==> src/rtl/gpio_bus_responder.sv <==
// gpio_bus_responder: memory-mapped GPIO register pair with edge-latching interrupt
module gpio_bus_responder #(
    parameter int              WIDTH       = 8,
    parameter int              WAIT_STATES = 1,
    parameter logic [WIDTH-1:0] RESET_OUT  = '0
) (
    input  logic             clk,
    input  logic             reset,
    input  logic [2:0]       selector_in,
    input  logic [31:0]      Adr_in,
    input  logic             MemWrite_in,
    input  logic             MemRead_in,
    input  logic [31:0]      WriteData_in,
    input  logic [WIDTH-1:0] gpio_in,
    output logic [31:0]      Data_out,
    output logic             ready_out,
    output logic [WIDTH-1:0] gpio_out,
    output logic             irq_out
);
    typedef enum logic [1:0] {IDLE, BUSY, DONE, HOLD} state_t;
    state_t           state;
    logic [3:0]       count;
    logic [15:0]      addr;
    logic             wr, rd;
    logic [WIDTH-1:0] wdata;
    logic [WIDTH-1:0] s1, sync, prev, edges;
    logic             req, fire, clr;
    logic             unused_ok;
    assign req       = selector_in[1] & (MemWrite_in | MemRead_in);
    assign fire      = state == BUSY && count == WAIT_STATES[3:0];
    assign clr       = fire && rd && !wr && addr == 16'h0028;
    assign unused_ok = ^{selector_in[2], selector_in[0], Adr_in[31:16], WriteData_in[31:WIDTH]};
    // synchronize pins, latch both-polarity edges, clear only the flags a GPIO_2 read returned
    always_ff @(posedge clk or negedge reset) begin
        if (!reset) begin
            s1      <= '0;
            sync    <= '0;
            prev    <= '0;
            edges   <= '0;
            irq_out <= 1'b0;
        end else begin
            s1      <= gpio_in;
            sync    <= s1;
            prev    <= sync;
            edges   <= (sync ^ prev) | (clr ? '0 : edges);
            irq_out <= |edges;
        end
    end
    // access sequencer: the access executes on the edge that raises ready_out
    always_ff @(posedge clk or negedge reset) begin
        if (!reset) begin
            state     <= IDLE;
            count     <= '0;
            addr      <= '0;
            wr        <= 1'b0;
            rd        <= 1'b0;
            wdata     <= '0;
            ready_out <= 1'b0;
            gpio_out  <= RESET_OUT;
            Data_out  <= '0;
        end else begin
            case (state)
                IDLE: if (req) begin
                    state <= BUSY;
                    addr  <= Adr_in[15:0];
                    wr    <= MemWrite_in;
                    rd    <= MemRead_in;
                    wdata <= WriteData_in[WIDTH-1:0];
                    count <= '0;
                end
                BUSY: begin
                    count <= count + 4'd1;
                    if (fire) begin
                        state     <= DONE;
                        ready_out <= 1'b1;
                        if (addr == 16'h0024) begin
                            if (wr)
                                gpio_out <= wdata;
                            else
                                Data_out <= 32'(gpio_out);
                        end else if (addr == 16'h0028) begin
                            if (!wr)
                                Data_out <= {16'(edges), 16'(sync)};
                        end else begin
                            Data_out <= '0;
                        end
                    end
                end
                DONE: begin
                    ready_out <= 1'b0;
                    state     <= HOLD;
                end
                default: if (!req) state <= IDLE;
            endcase
        end
    end
endmodule
==> config.mk <==
export PLATFORM = ihp-sg13g2
export DESIGN_NAME = gpio_bus_responder
export DESIGN_NICKNAME = d
export VERILOG_FILES = /design/src/rtl/gpio_bus_responder.sv
export SDC_FILE = /design/constraint.sdc
export NUM_CORES = 1
export LEC_CHECK = 0
export ABC_AREA = 0
export BUFFER_PORTS_ARGS = -buffer_cell sg13g2_buf_2
export CAP_MARGIN = 15
export CORE_MARGIN = 20
export CORE_UTILIZATION = 36
export DETAILED_ROUTE_END_ITERATION = 10
export PLACE_DENSITY = 0.67
export SYNTH_ARGS = -nofsm -noshare
export SYNTH_HDL_FRONTEND = slang
export SYNTH_SLANG_ARGS = --single-unit
==> constraint.sdc <==
create_clock -name clk -period 2.77 [get_ports clk]
set_input_delay 0.554 -clock clk [delete_from_list [all_inputs] [get_ports clk]]
set_output_delay 0.554 -clock clk [all_outputs]
set_load 0.01 [all_outputs]
==> ihp-sg13g2_excerpts/config.mk <==
# Excerpt of ihp-sg13g2/config.mk
# The design's config.mk overrides what is set with ?=.
export DONT_USE_CELLS += \
sg13g2_lgcp_1 \
sg13g2_sighold \
sg13g2_slgcp_1 \
sg13g2_dfrbp_2
export IO_PLACER_V ?= Metal2
export IO_PLACER_H ?= Metal3
export MIN_ROUTING_LAYER    ?= Metal2
export MAX_ROUTING_LAYER    ?= Metal5
==> ihp-sg13g2_excerpts/tech.lef <==
# Excerpt of ihp-sg13g2/lef/sg13g2_tech.lef
LAYER Metal2
  TYPE ROUTING ;
  DIRECTION VERTICAL ;
  PITCH 0.48 ;
  WIDTH 0.20 ;
END Metal2
LAYER Metal3
  TYPE ROUTING ;
  DIRECTION HORIZONTAL ;
  PITCH 0.42 ;
  WIDTH 0.20 ;
END Metal3
LAYER Metal4
  TYPE ROUTING ;
  DIRECTION VERTICAL ;
  PITCH 0.48 ;
  WIDTH 0.20 ;
END Metal4
LAYER Metal5
  TYPE ROUTING ;
  DIRECTION HORIZONTAL ;
  PITCH 0.42 ;
  WIDTH 0.20 ;
END Metal5
# Excerpt of ihp-sg13g2/lef/sg13g2_stdcell.lef
SITE CoreSite
  CLASS CORE ;
  SIZE 0.48 BY 3.78 ;
END CoreSite
==> ihp-sg13g2_excerpts/setRC.tcl <==
# Excerpt of ihp-sg13g2/setRC.tcl
# Resistance in kohm and capacitance in pF, per um of wire. Final timing uses extracted values instead.
set_layer_rc -layer Metal2 -resistance 2.53519E-03 -capacitance 1.69121E-04
set_layer_rc -layer Metal3 -resistance 1.54329E-03 -capacitance 1.82832E-04
set_layer_rc -layer Metal4 -resistance 6.31424E-04 -capacitance 1.66454E-04
set_layer_rc -layer Metal5 -resistance 6.84051E-04 -capacitance 8.57431E-05
set_wire_rc -signal -resistance 2.07259E-03 -capacitance 1.73072E-04
set_wire_rc -clock -resistance 2.48603E-03 -capacitance 1.44812E-04
==> ihp-sg13g2_excerpts/cells.lib <==
/* Excerpt of the cell library that the flow read, with its values unchanged. Cells: for some kinds
   of gate, the type with the most total area after synthesis of the first run. It also covers part
   of the worst setup path after synthesis of the first run. Delay tables are given for some arcs of
   that path, cut to the rows and columns near its slews and loads. Of an arc's conditions, only
   those that set its delay on the path are kept. Other cells, attributes and tables are omitted. */
/* ihp-sg13g2/lib/sg13g2_stdcell_typ_1p20V_25C.lib */
library (sg13g2_stdcell_typ_1p20V_25C) {
  delay_model : table_lookup;
  capacitive_load_unit (1,pf);
  leakage_power_unit : "1pW";
  time_unit : "1ns";
  voltage_unit : "1V";
  input_threshold_pct_fall : 50;
  input_threshold_pct_rise : 50;
  nom_temperature : 25;
  nom_voltage : 1.2;
  output_threshold_pct_fall : 50;
  output_threshold_pct_rise : 50;
  slew_lower_threshold_pct_fall : 20;
  slew_lower_threshold_pct_rise : 20;
  slew_upper_threshold_pct_fall : 80;
  slew_upper_threshold_pct_rise : 80;
  operating_conditions (sg13g2_stdcell_typ_1p20V_25C) {
    process : 1;
    temperature : 25;
    voltage : 1.2;
  }
  lu_table_template (TIMING_DELAY_7x7ds1) {
    variable_1 : input_net_transition;
    variable_2 : total_output_net_capacitance;
  }
  cell (sg13g2_a21o_1) {
    area : 12.7008;
    cell_leakage_power : 158.296;
    pin (X) {
      direction : "output";
      function : "((A1*A2)+B1)";
    }
    pin (A1) {
      direction : "input";
      capacitance : 0.00271758;
      rise_capacitance : 0.00270998;
      fall_capacitance : 0.00272519;
    }
    pin (A2) {
      direction : "input";
      capacitance : 0.00280734;
      rise_capacitance : 0.00285139;
      fall_capacitance : 0.00276328;
    }
    pin (B1) {
      direction : "input";
      capacitance : 0.00263163;
      rise_capacitance : 0.00269596;
      fall_capacitance : 0.00256731;
    }
  }
  cell (sg13g2_buf_1) {
    area : 7.2576;
    cell_leakage_power : 110.317;
    pin (X) {
      direction : "output";
      function : "A";
    }
    pin (A) {
      direction : "input";
      capacitance : 0.00226339;
      rise_capacitance : 0.00229273;
      fall_capacitance : 0.00223405;
    }
  }
  cell (sg13g2_buf_2) {
    area : 9.072;
    pin (X) {
      direction : "output";
      function : "A";
      timing () {
        related_pin : "A";
        timing_sense : positive_unate;
        timing_type : combinational;
        cell_rise (TIMING_DELAY_7x7ds1) {
          index_1 ("0.0966, 0.174");
          index_2 ("0.001, 0.0468, 0.078");
          values ( \
            "0.0935084, 0.164723, 0.20844", \
            "0.117733, 0.190429, 0.234213" \
          );
        }
      }
    }
    pin (A) {
      direction : "input";
      capacitance : 0.00261926;
      rise_capacitance : 0.002663;
      fall_capacitance : 0.00257552;
    }
  }
  cell (sg13g2_dfrbpq_1) {
    area : 48.9888;
    cell_leakage_power : 510.516;
    pin (Q) {
      direction : "output";
      function : "IQ";
    }
    pin (CLK) {
      direction : "input";
      capacitance : 0.00276968;
      rise_capacitance : 0.00296935;
      fall_capacitance : 0.00253673;
    }
    pin (D) {
      direction : "input";
      capacitance : 0.00141962;
      rise_capacitance : 0.00140953;
      fall_capacitance : 0.00142972;
    }
    pin (RESET_B) {
      direction : "input";
      capacitance : 0.00508666;
      rise_capacitance : 0.00509659;
      fall_capacitance : 0.00507838;
    }
    ff (IQ,IQN) {
      clear : "RESET_B'";
      clocked_on : "CLK";
      next_state : "D";
    }
  }
  cell (sg13g2_mux2_1) {
    area : 18.144;
    cell_leakage_power : 246.339;
    pin (X) {
      direction : "output";
      function : "(!S*A0)+(S*A1)";
      timing () {
        related_pin : "S";
        timing_sense : negative_unate;
        timing_type : combinational;
        when : "(A0 * !A1)";
        cell_fall (TIMING_DELAY_7x7ds1) {
          index_1 ("0.0186, 0.0966, 0.174");
          index_2 ("0.001, 0.0234");
          values ( \
            "0.138607, 0.204684", \
            "0.171992, 0.237997", \
            "0.193266, 0.259153" \
          );
        }
      }
    }
    pin (A0) {
      direction : "input";
      capacitance : 0.00278055;
      rise_capacitance : 0.00282301;
      fall_capacitance : 0.00273808;
    }
    pin (A1) {
      direction : "input";
      capacitance : 0.00288461;
      rise_capacitance : 0.0029269;
      fall_capacitance : 0.00284232;
    }
    pin (S) {
      direction : "input";
      capacitance : 0.00505031;
      rise_capacitance : 0.00509659;
      fall_capacitance : 0.00500403;
    }
  }
  cell (sg13g2_nor3_1) {
    area : 9.072;
    pin (Y) {
      direction : "output";
      function : "!(A+B+C)";
      timing () {
        related_pin : "C";
        timing_sense : negative_unate;
        timing_type : combinational;
        cell_rise (TIMING_DELAY_7x7ds1) {
          index_1 ("0.0186, 0.0966");
          index_2 ("0.001, 0.0234");
          values ( \
            "0.05497, 0.255903", \
            "0.079928, 0.28532" \
          );
        }
      }
    }
    pin (A) {
      direction : "input";
      capacitance : 0.00301098;
      rise_capacitance : 0.00297013;
      fall_capacitance : 0.00305182;
    }
    pin (B) {
      direction : "input";
      capacitance : 0.00302226;
      rise_capacitance : 0.00301265;
      fall_capacitance : 0.00303188;
    }
    pin (C) {
      direction : "input";
      capacitance : 0.00289876;
      rise_capacitance : 0.00297618;
      fall_capacitance : 0.00282134;
    }
  }
  cell (sg13g2_o21ai_1) {
    area : 9.072;
    pin (Y) {
      direction : "output";
      function : "!((A1+A2)*B1)";
      timing () {
        related_pin : "A1";
        timing_sense : negative_unate;
        timing_type : combinational;
        cell_fall (TIMING_DELAY_7x7ds1) {
          index_1 ("0.0186, 0.0966");
          index_2 ("0.001, 0.0234");
          values ( \
            "0.0463427, 0.141384", \
            "0.0732122, 0.176555" \
          );
        }
      }
    }
    pin (A1) {
      direction : "input";
      capacitance : 0.00337155;
      rise_capacitance : 0.00346418;
      fall_capacitance : 0.00327892;
    }
    pin (A2) {
      direction : "input";
      capacitance : 0.0033406;
      rise_capacitance : 0.00352754;
      fall_capacitance : 0.00315366;
    }
    pin (B1) {
      direction : "input";
      capacitance : 0.00320963;
      rise_capacitance : 0.00329962;
      fall_capacitance : 0.00311964;
    }
  }
  cell (sg13g2_xor2_1) {
    area : 14.5152;
    cell_leakage_power : 184.817;
    pin (X) {
      direction : "output";
      function : "(A^B)";
    }
    pin (A) {
      direction : "input";
      capacitance : 0.00574527;
      rise_capacitance : 0.00581365;
      fall_capacitance : 0.00567688;
    }
    pin (B) {
      direction : "input";
      capacitance : 0.00513561;
      rise_capacitance : 0.00521677;
      fall_capacitance : 0.00505445;
    }
  }
}
=== Use of the excerpt's cells after synthesis of the first run ===
{| class="wikitable"
|+ Instances and area
! cell type !! number !! area of all instances (µm²)
|-
| dfrbpq_1 || 90 || 4409.0
|-
| mux2_1 || 46 || 834.6
|-
| a21o_1 || 19 || 241.3
|-
| buf_1 || 18 || 130.6
|-
| xor2_1 || 8 || 116.1
|-
| o21ai_1 || 6 || 54.4
|-
| nor3_1 || 4 || 36.3
|-
| buf_2 || 3 || 27.2
|-
| types not in the excerpt (23) || 75 || 758.3
|-
| all cells || 269 || 6607.9
|}

=== Slew, load and delay along the worst setup path after synthesis of the first run ===
No wires, ideal clock.

* Path type: input to register
* Input arrival: 0.5540 ns

{| class="wikitable"
|+ Arcs
! cell type !! pins !! edge in and out !! input transition (ns) !! fanout !! load capacitance (pF) !! cell delay (ns)
|-
| o21ai_1 || A1 -> Y || rise -> fall || 0.0000 || 4 || 0.0115 || 0.0835
|-
| nor3_1 || C -> Y || fall -> rise || 0.0840 || 2 || 0.0050 || 0.1120
|-
| buf_2 || A -> X || rise -> rise || 0.1098 || 10 || 0.0485 || 0.1715
|-
| buf_2 || A -> X || rise -> rise || 0.1082 || 10 || 0.0403 || 0.1584
|-
| mux2_1 || S -> X || rise -> fall || 0.0924 || 1 || 0.0014 || 0.1715
|}

* Arrival time: 1.2509 ns
* Required time: 2.6483 ns
* Setup slack: 1.3974 ns

==> results of run 1 <==
path summary, 6_finish.rpt:
path | end | start | cells after the start | slack [ns]
setup / recovery | Data_out[17] | state[1] | 7 | 1.17
hold / removal | sync[4] | s1[4] | 0 | 0.19
setup reg to reg | Data_out[17] | state[1] | 7 | 1.17
hold reg to reg | sync[4] | s1[4] | 0 | 0.19
max in group asynchronous | addr[15] | reset | 4 | 1.63
min in group asynchronous | count[1] | reset | 1 | 0.47
state kept, by name, summed over array words and instances (netlist names):
name and cells:
s1 8, edges 8, wdata 8, irq_out 1, rd 1, Data_out 16, addr 16, wr 1
ready_out 1, gpio_out 8, sync 8, state 2, count 4, prev 8
through the flow:
step	hold slack [ns]	instances	power [W]
final	0.194	370	0.00332
after global routing	0.198	370	0.00346
after CTS	0.196	370	0.00335
after detailed placement	0.184	347	0.00259
after global placement	0.185	347	0.00258
after floorplan	0.184	284	0.00249
power breakdown:
group          switching (W)  internal [W]
sequential          0.000102       0.00206
combinational       0.000172      0.000235
clock               0.000302      0.000441
total               0.000576       0.00274
final cells by class:
type                    instances  area share, %
flip-flops and latches         90           57.5
clock buffers                  17           5.11
repair buffers                 88           9.94
clock inverters                 6          0.426
tie cells                      16           1.51
multi-input cells             137           24.4
inverters                      16           1.16
per-layer routing:
layer   wire [microns]  vias up  share of wire, %
Metal5               7        -             0.070
Metal1               -     1167                 -
Metal3            4850       28                48
Metal2            5050      888                50
Metal4             151        2               1.5
critical path, stage by stage, from the launching register on:
cell and delay [ns]:
dfrbpq_1 0.24, nand2b_2 0.15, nor4_2 0.25, inv_2 0.07, a21oi_2 0.12, buf_1 0.21
buf_1 0.25, mux2_1 0.21
kinds of logic (layout without fill, tap and decap cells):
family | count (synthesis) | in the layout | share of synthesized area [%]
simple gates | 49 | 49 | 7.69
mux | 47 | 47 | 12.9
compound gates | 33 | 33 | 5.90
flops | 90 | 90 | 66.7
other cells | 1 | 16 | 0.110
xor+xnor | 8 | 8 | 1.76
buf+inv | 41 | 127 | 4.89
placed cells by master (no fill, tap or decap):
cell type  netlist  layout
o21ai_1          6       6
buf_4            2       2
a22oi_1          3       3
nand2b_2         2       2
nor4_1          10      10
buf_2            3      64
nor3_1           4       4
a21oi_2          1       1
dfrbpq_1        90      90
nor2_2           1       1
mux2_1          46      46
inv_2            1       1
and3_1           1       1
buf_8            2      16
mux2_2           1       1
buf_1           18      23
nand3_1          2       2
nand4_1          1       1
tielo            1      16
nor3_2           1       1
nor4_2           3       3
nand2_1          8       8
nand2b_1         3       3
nor2_1           3       3
a21oi_1          2       2
a21o_2           2       2
and2_1           9       9
xor2_1           8       8
nand2_2          1       1
inv_1           15      21
a21o_1          19      19
==> summary.txt, run 1 <==
Clock network
  • CTS tree: done
  • Clk Latency, worst-skew pair: 0.33 ns
  • Post-CTS Setup Bufs: 0
  • H-tree depth: 4
  • CTS max path bufs: 2
  • Root Driver: buf_4
  • CTS Buf Count: 17
  • CTS clk-pin slew, worst paths: 0.04 ns
  • Cts hold-fix bufs: 0
  • CTS sink cnt: 90
  • CTS resizes: 0

Synthesis
  • Synth top area share: 66.7%
  • Synth Instances: 269
  • Ys flop type: dfrbpq_1
  • Unique masters post-synth: 31
  • Count leader, synth: dfrbpq_1
  • Syn Area/Cell: 24.6 sq um
  • Synth top cells by count: 90 x dfrbpq_1, 46 x mux2_1, 19 x a21o_1
  • Warnings, synthesis: 1
  • Synthesized flop and latch total: 90
  • Synthesized area: 0.00661 sq mm
  • Register area share after synthesis: 66.7%
  • Synth area leader: dfrbpq_1
  • Synth area leaders: dfrbpq_1 67%, mux2_1 13%, a21o_1 3.7%

STA
  • Minimum clock period: 1.60 ns
  • Fin worst setup slack: 1.17 ns
  • Final setup violation count: 0
  • Period utilisation layout: 57.6%
  • Slew headroom: 79.0%
  • Slew Viols, Final: 0
  • Fmax achieved: 627 MHz
  • Final setup TNS: 0 ns
  • Max-fanout violation count: 1
  • Hold Violations, Final: 0
  • Unrepaired setup endpoints after global routing: no
  • Final Skew: 0.00382 ns
  • Actual slew at the worst max-slew pin: 0.527 ns

Pwr
  • Worst ir drop on vdd: 3.77 mV
  • P per Cell Area: 432 mW/mm^2
  • Leak: 682 nW

Final layout
  • N_diodes: 0
  • Fin util: 43.0%
  • Number of fill cells: 1043
  • Storage cell area: 0.00441 sq mm
  • Area Overhead vs Synth: 16.1%
  • Multi-input gate area: 0.00187 sq mm
  • Nets: 445
  • Share of layout cells above drive strength 1: 25.7%
  • Fin area: 0.00767 sq mm

Routing
  • Initial DRC count: 123
  • DRC: 0
  • Routed WL: 10100 microns
  • WL/cell: 27.2 microns
  • Vias after detailed routing: 2085
  • Pre-antenna DRT Iters: 4
  • Post-route ant nets: 0
  • Via density: 5.64

Place
  • HPWL after detailed placement: 8030 microns
  • IO Port Bufs: 62
  • Routability congestion estimate: 0.524
  • Pre-CTS setup slack: 0.951 ns
  • Dpl cell area: 0.00724 sq mm

Floorplan
  • Chip width: 175 microns
  • Site row count: 35
  • DIE AREA: 0.0308 sq mm
  • Tap cells: 0
  • DIE HEIGHT: 175 microns
  • Ports: 121
  • Initial core utilization: 37.0%
  • Core area: 0.0178 sq mm

Global routing
  • Metal2 usage: 11.2%
  • Initial antenna violation count: 0
  • Metal3 GRT Util: 8.09%
  • Largest net degree at the start of global routing: 17
  • Global routing usage on Metal4: 0%
  • Global-route wire length before repair: 15900 microns
  • GR peak layer: Metal2
  • Global-route usage over all layers: 4.73%
  • Vias in the first global route: 2357
  • Grt ovf: 0

Worst setup path
  • Critical Path AT: 1.81 ns
  • Kind of critical path: flip-flop to flip-flop
  • Critical path peak fanout: 8
  • Critical Path RT: 2.99 ns
  • Worst setup EP type: flip-flop
  • CP Launch Type: flip-flop

Worst hold path
  • Worst min path class: flip-flop to flip-flop

Run
  • Max-cap violations: 0

Run status
  • Failing checks: max-fanout violations
  • Status: finished, violations left
No activity file was read; power rests on OpenSTA's default activity.
==> inputs of run 2 (changes only) <==
==> constraint.sdc (replaced) <==
create_clock -name clk -period 1.61 [get_ports clk]
set_input_delay 0.322 -clock clk [delete_from_list [all_inputs] [get_ports clk]]
set_output_delay 0.322 -clock clk [all_outputs]
set_load 0.01 [all_outputs]
==> run 2 against run 1 <==
The run still ends with max-fanout violations unresolved. Utilization is 0.11 points higher. First-iteration DRC count is 46% lower. Hold slack worse by 0.12 ns. Register-to-register slack worse by 0.97 ns. Clock skew is 0.0032 ns higher. Sequential power is 71% higher. Power is 72% higher. Combinational power is 71% higher. Worst setup slack worse by 0.97 ns. Die area stayed put. Largest cell class unchanged.
==> summary.txt, run 2 (synthesis gave the netlist of run 1 again) <==
Global routing
  • Global-route wire length before repair: 16100 microns (+0.90%)
  • Global-route usage over all layers: 4.79% (+0.054 points)
  • Initial antenna violation count: 0 (unchanged)
  • Metal3 GRT Util: 8.08% (-0.011 points)
  • Vias in the first global route: 2363 (+0.25%)
  • GR peak layer: Metal2
  • Grt ovf: 0 (unchanged)
  • Global routing usage on Metal4: 0% (unchanged)
  • Metal2 usage: 11.4% (+0.26 points)
  • Largest net degree at the start of global routing: 17 (unchanged)

STA
  • Slew Viols, Final: 0 (unchanged)
  • Fmax achieved: 709 MHz (+13%)
  • Final setup TNS: 0 ns (unchanged)
  • Period utilisation layout: 87.6% (+30 points)
  • Slew headroom: 89.6% (+11 points)
  • Fin worst setup slack: 0.200 ns (-0.974 ns)
  • Final setup violation count: 0 (unchanged)
  • Final Skew: 0.00698 ns (+0.00316 ns)
  • Max-fanout violation count: 1 (unchanged)
  • Fin Hold WS: 0.0772 ns (-0.116 ns)
  • Hold Violations, Final: 0 (unchanged)
  • Minimum clock period: 1.41 ns (-0.186 ns)
  • Unrepaired setup endpoints after global routing: no
  • Actual slew at the worst max-slew pin: 0.260 ns (-0.267 ns)

Floorplan
  • Site row count: 35 (unchanged)
  • Core area: 0.0178 sq mm (unchanged)
  • Initial core utilization: 37.0% (unchanged)
  • Tap cells: 0 (unchanged)
  • Chip width: 175 microns (unchanged)
  • DIE HEIGHT: 175 microns (unchanged)
  • Ports: 121 (unchanged)
  • DIE AREA: 0.0308 sq mm (unchanged)

Worst setup path
  • Critical Path AT: 1.62 ns (-0.19 ns)
  • CP Launch Type: flip-flop
  • Critical path peak fanout: 8 (unchanged)
  • Worst setup EP type: flip-flop
  • R2r setup slk: 0.20 ns (-0.97 ns)
  • Critical Path RT: 1.82 ns (-1.17 ns)
  • Kind of critical path: flip-flop to flip-flop

Routing
  • Initial DRC count: 67 (-46%)
  • DRC: 0 (unchanged)
  • Routed WL: 10200 microns (+1.2%)
  • Post-route ant nets: 0 (unchanged)
  • WL/cell: 27.3 microns (+0.42%)
  • Via density: 5.54 (-1.7%)
  • Pre-antenna DRT Iters: 3 (-1)
  • Vias after detailed routing: 2067 (-0.86%)

Clock network
  • CTS sink cnt: 90 (unchanged)
  • Post-CTS Setup Bufs: 0 (unchanged)
  • CTS clk-pin slew, worst paths: 0.03 ns (about the same)
  • Root Driver: buf_4
  • CTS resizes: 0 (unchanged)
  • H-tree depth: 4 (unchanged)
  • CTS tree: done
  • Clk Latency, worst-skew pair: 0.33 ns (about the same)
  • Cts hold-fix bufs: 0 (unchanged)
  • CTS max path bufs: 2 (unchanged)
  • CTS Buf Count: 17 (unchanged)

Worst hold path
  • Worst min path class: input pin to flip-flop

Place
  • Routability congestion estimate: 0.520 (-0.74%)
  • Pre-CTS setup slack: 0.214 ns (-0.737 ns)
  • HPWL after detailed placement: 7930 microns (-1.3%)
  • Placed cell count: 350 (+0.86%)
  • IO Port Bufs: 62 (unchanged)

Final layout
  • Share of layout cells above drive strength 1: 26.0% (+0.33 points)
  • Most common cell after layout, fill and taps aside: dfrbpq_1
  • Most frequent cells in the layout: 90 x dfrbpq_1, 67 x buf_2, 46 x mux2_1, 24 x buf_1, 21 x inv_1
  • Area Overhead vs Synth: 16.4%
  • Nets: 448 (+0.67%)
  • N_diodes: 0 (unchanged)
  • Top Registers: Data_out (16), addr (16)
  • Final Non-Filler Cells: 373 (+0.81%)

Pwr
  • Worst ir drop on vdd: 4.97 mV (+32%)
  • Leak: 679 nW (-0.42%)
  • P per Cell Area: 743 mW/mm^2 (+72%)

Run status
  • Status: finished, violations left
  • Failing checks: max-fanout violations

Run
  • Max-cap violations: 0 (unchanged)
==> run 2: final timing paths <==
kind                             from           end  depth (start not counted)
min in group asynchronous       reset  Data_out[22]                          1
setup / recovery             state[1]  Data_out[16]                          6
max in group asynchronous       reset         s1[2]                          3
hold reg to reg                 s1[3]       sync[3]                          0
setup reg to reg             state[1]  Data_out[16]                          6
hold / removal             gpio_in[7]         s1[7]                          1
==> run 2: where the power goes <==
group | total [W] | switching (W) | internal, W
registers | 0.00372 | 0.000176 | 0.00355
clock network | 0.00129 | 0.000532 | 0.000760
logic | 0.000695 | 0.000289 | 0.000406
==> run 2: final cells by class <==
type | instances | area [sq um]
multi-input cells | 137 | 1870
inverters | 16 | 88.9
flip-flops and latches | 90 | 4410
clock buffers | 17 | 392
tie cells | 16 | 116
repair buffers | 91 | 782
fillers | 1058 | 10200
clock inverters | 6 | 32.7
==> run 2: stage by stage <==
stage / utilization, % / total power (W) / cell area (sq um)
floorplan: - / 0.00428 / 6720
global placement: 40.7 / 0.00444 / 7260
detailed placement: 40.7 / 0.00446 / 7260
CTS: 43.1 / 0.00576 / 7690
global route: 43.1 / 0.00596 / 7690
finish: 43.1 / 0.00571 / 7690
==> run 2: critical path, cell delays in order (launching register included) <==
cell	delay, ns
dfrbpq_1	0.24
nand2b_2	0.16
nor4_2	0.22
inv_2	0.06
a21oi_2	0.16
buf_1	0.24
mux2_1	0.21
==> run 2: routing by layer <==
metal	vias up	wire length, microns
Metal4	0	14
Metal1	1174	-
Metal2	885	5310
Metal5	-	0
Metal3	8	4860
==> inputs of run 3 (changes only) <==
--- a/config.mk
+++ b/config.mk
@@ -12,6 +12,7 @@
 export CORE_UTILIZATION = 36
 export DETAILED_ROUTE_END_ITERATION = 10
 export PLACE_DENSITY = 0.67
+export RECOVER_POWER = 100
 export SYNTH_ARGS = -nofsm -noshare
 export SYNTH_HDL_FRONTEND = slang
 export SYNTH_SLANG_ARGS = --single-unit
==> run 3 against run 2 <==
The flow still finishes with violations (max-fanout violations). First-iteration DRC count rose by 15%. Register-to-register slack about the same. Count of clock-buffer cells in the layout unchanged. Utilization shrank 0.38 points. Sequential cell count unchanged. Die area stayed put. Critical path type unchanged. Largest power group unchanged.
==> summary.txt, run 3 (synthesis gave the netlist of run 1 again) <==
Run status
  • Status: finished, violations left
  • Failing checks: max-fanout violations

STA
  • Final setup TNS: 0 ns (unchanged)
  • Max-fanout violation count: 1 (unchanged)
  • Slew Viols, Final: 0 (unchanged)
  • Fin worst setup slack: 0.192 ns (-0.00816 ns)
  • Minimum clock period: 1.42 ns (+0.00816 ns)
  • Hold Violations, Final: 0 (unchanged)
  • Period utilisation layout: 88.1% (+0.51 points)
  • Fmax achieved: 705 MHz (-0.58%)
  • Final Skew: 0.00695 ns (-0.0000292 ns)
  • Slew headroom: 89.4% (-0.20 points)
  • Final setup violation count: 0 (unchanged)
  • Actual slew at the worst max-slew pin: 0.265 ns (+0.00505 ns)
  • Fin Hold WS: 0.0766 ns (-0.000591 ns)
  • Unrepaired setup endpoints after global routing: no

Worst setup path
  • Worst setup EP type: flip-flop
  • R2R depth: 6 (unchanged)
  • Critical Path RT: 1.82 ns (about the same)
  • CP Launch Type: flip-flop
  • Critical path peak fanout: 8 (unchanged)
  • Critical Path AT: 1.63 ns (about the same)
  • Slowest-stage cell, CP: dfrbpq_1
  • Crit path cell chain: nand2b_1 -> nor4_2 -> inv_2 -> a21oi_2 -> buf_1 -> mux2_1
  • Worst setup startpoint: state[1]
  • Kind of critical path: flip-flop to flip-flop
  • CP top delay family: simple AND/OR/NAND/NOR gates
  • Reg-to-Reg End: Data_out[16]
  • R2r setup slk: 0.19 ns (about the same)
  • Reg-to-reg startpoint: state[1]
  • Largest stage delay on the critical path: 0.24 ns (about the same)
  • WP buf/inv: 2 (unchanged)

Floorplan
  • DIE AREA: 0.0308 sq mm (unchanged)
  • Core area: 0.0178 sq mm (unchanged)
  • Tap cells: 0 (unchanged)
  • Ports: 121 (unchanged)
  • Initial core utilization: 37.0% (unchanged)
  • Site row count: 35 (unchanged)
  • Chip width: 175 microns (unchanged)
  • DIE HEIGHT: 175 microns (unchanged)

Global routing
  • Grt ovf: 0 (unchanged)
  • Vias in the first global route: 2363 (unchanged)
  • Initial antenna violation count: 0 (unchanged)
  • Global-route wire length before repair: 16100 microns (unchanged)
  • Global-route usage over all layers: 4.79% (unchanged)
  • Largest net degree at the start of global routing: 17 (unchanged)

Final layout
  • Nets: 448 (unchanged)
  • Storage cell area: 0.00441 sq mm (unchanged)
  • Fin util: 42.7% (-0.38 points)
  • Share of layout cells above drive strength 1: 16.9% (-9.1 points)
  • N_diodes: 0 (unchanged)
  • Most common cell after layout, fill and taps aside: dfrbpq_1
  • Multi-input gate area: 0.00186 sq mm (-0.49%)
  • Area Overhead vs Synth: 15.3%
  • Most frequent cells in the layout: 90 x dfrbpq_1, 56 x buf_1, 46 x mux2_1, 35 x buf_2, 21 x inv_1
  • Number of fill cells: 1070 (+1.1%)
  • Top Registers: Data_out (16), addr (16)

Place
  • HPWL after detailed placement: 7930 microns (unchanged)
  • IO Port Bufs: 62 (unchanged)
  • Pre-CTS setup slack: 0.214 ns (unchanged)
  • Routability congestion estimate: 0.520 (unchanged)

Clock network
  • CTS sink cnt: 90 (unchanged)
  • Post-CTS Setup Bufs: 0 (unchanged)
  • Root Driver: buf_4
  • CTS resizes: 0 (unchanged)
  • CTS max path bufs: 2 (unchanged)
  • CTS tree: done
  • Cts hold-fix bufs: 0 (unchanged)
  • CTS clk-pin slew, worst paths: 0.03 ns (about the same)
  • H-tree depth: 4 (unchanged)
  • CTS Buf Count: 17 (unchanged)
  • Clk Latency, worst-skew pair: 0.33 ns (about the same)

Routing
  • Post-route ant nets: 0 (unchanged)
  • WL/cell: 27.3 microns (about the same)
  • DRC: 0 (unchanged)
  • Via density: 5.57 (+0.53%)
  • Routed WL: 10200 microns (about the same)
  • Vias after detailed routing: 2078 (+0.53%)
  • Pre-antenna DRT Iters: 4 (+1)
  • Initial DRC count: 77 (+15%)

Pwr
  • Worst ir drop on vdd: 5.19 mV (+4.3%)
  • Leak: 678 nW (about the same)
  • P per Cell Area: 748 mW/mm^2 (+0.74%)

Worst hold path
  • Beginning of the worst hold path: gpio_in[0]
  • Worst min path class: input pin to flip-flop
  • Hold depth: 1 (unchanged)
  • Hold endpoint: s1[0]

Run
  • Max-cap violations: 0 (unchanged)
run 3: cell types whose count changed in the layout (fill, tap and decap cells not counted):
cell      change
buf_1        +32
nand2b_1      +1
nor2_2        -1
nand2b_2      -1
nor2_1        +1
buf_2        -32
run 3: worst max path at each step:
stage	end	slack (ns)	cells after the start
4_1_cts	Data_out[16]	0.19	6
5_1_grt	Data_out[16]	0.07	6
3_5_place_dp	Data_out[22]	0.21	6
6_report	Data_out[16]	0.19	6
2_1_floorplan	Data_out[16]	0.45	6
3_3_place_gp	Data_out[22]	0.21	6
run 3: layout make-up:
class | count | share of cell area, %
Inverter | 16 | 1.17
Multi-Input combinational cell | 137 | 24.4
Timing Repair Buffer | 91 | 9.50
Sequential cell | 90 | 57.8
Clock inverter | 6 | 0.428
Clock buffer | 17 | 5.14
Tie cell | 16 | 1.52
run 3: power by group:
group	switching, W	total (W)	internal (W)
Clock	0.000534	0.00129	0.000760
Combinational	0.000289	0.000685	0.000397
Sequential	0.000176	0.00372	0.00355
run 3: routing by layer:
layer / global-route usage (%) / up-vias / wire (microns)
Metal1: - / 1176 / -
Metal2: 11.4 / 896 / 5300
Metal3: 8.08 / 6 / 4870
Metal4: 0 / 0 / 10
Metal5: 0 / - / 0
run 3: stage by stage:
step	cells	area, sq um	power [W]
final	373	7620	0.00570
after global placement	350	7260	0.00444
after detailed placement	350	7260	0.00446
after CTS	373	7690	0.00576
after global routing	373	7620	0.00595
after floorplan	284	6720	0.00428
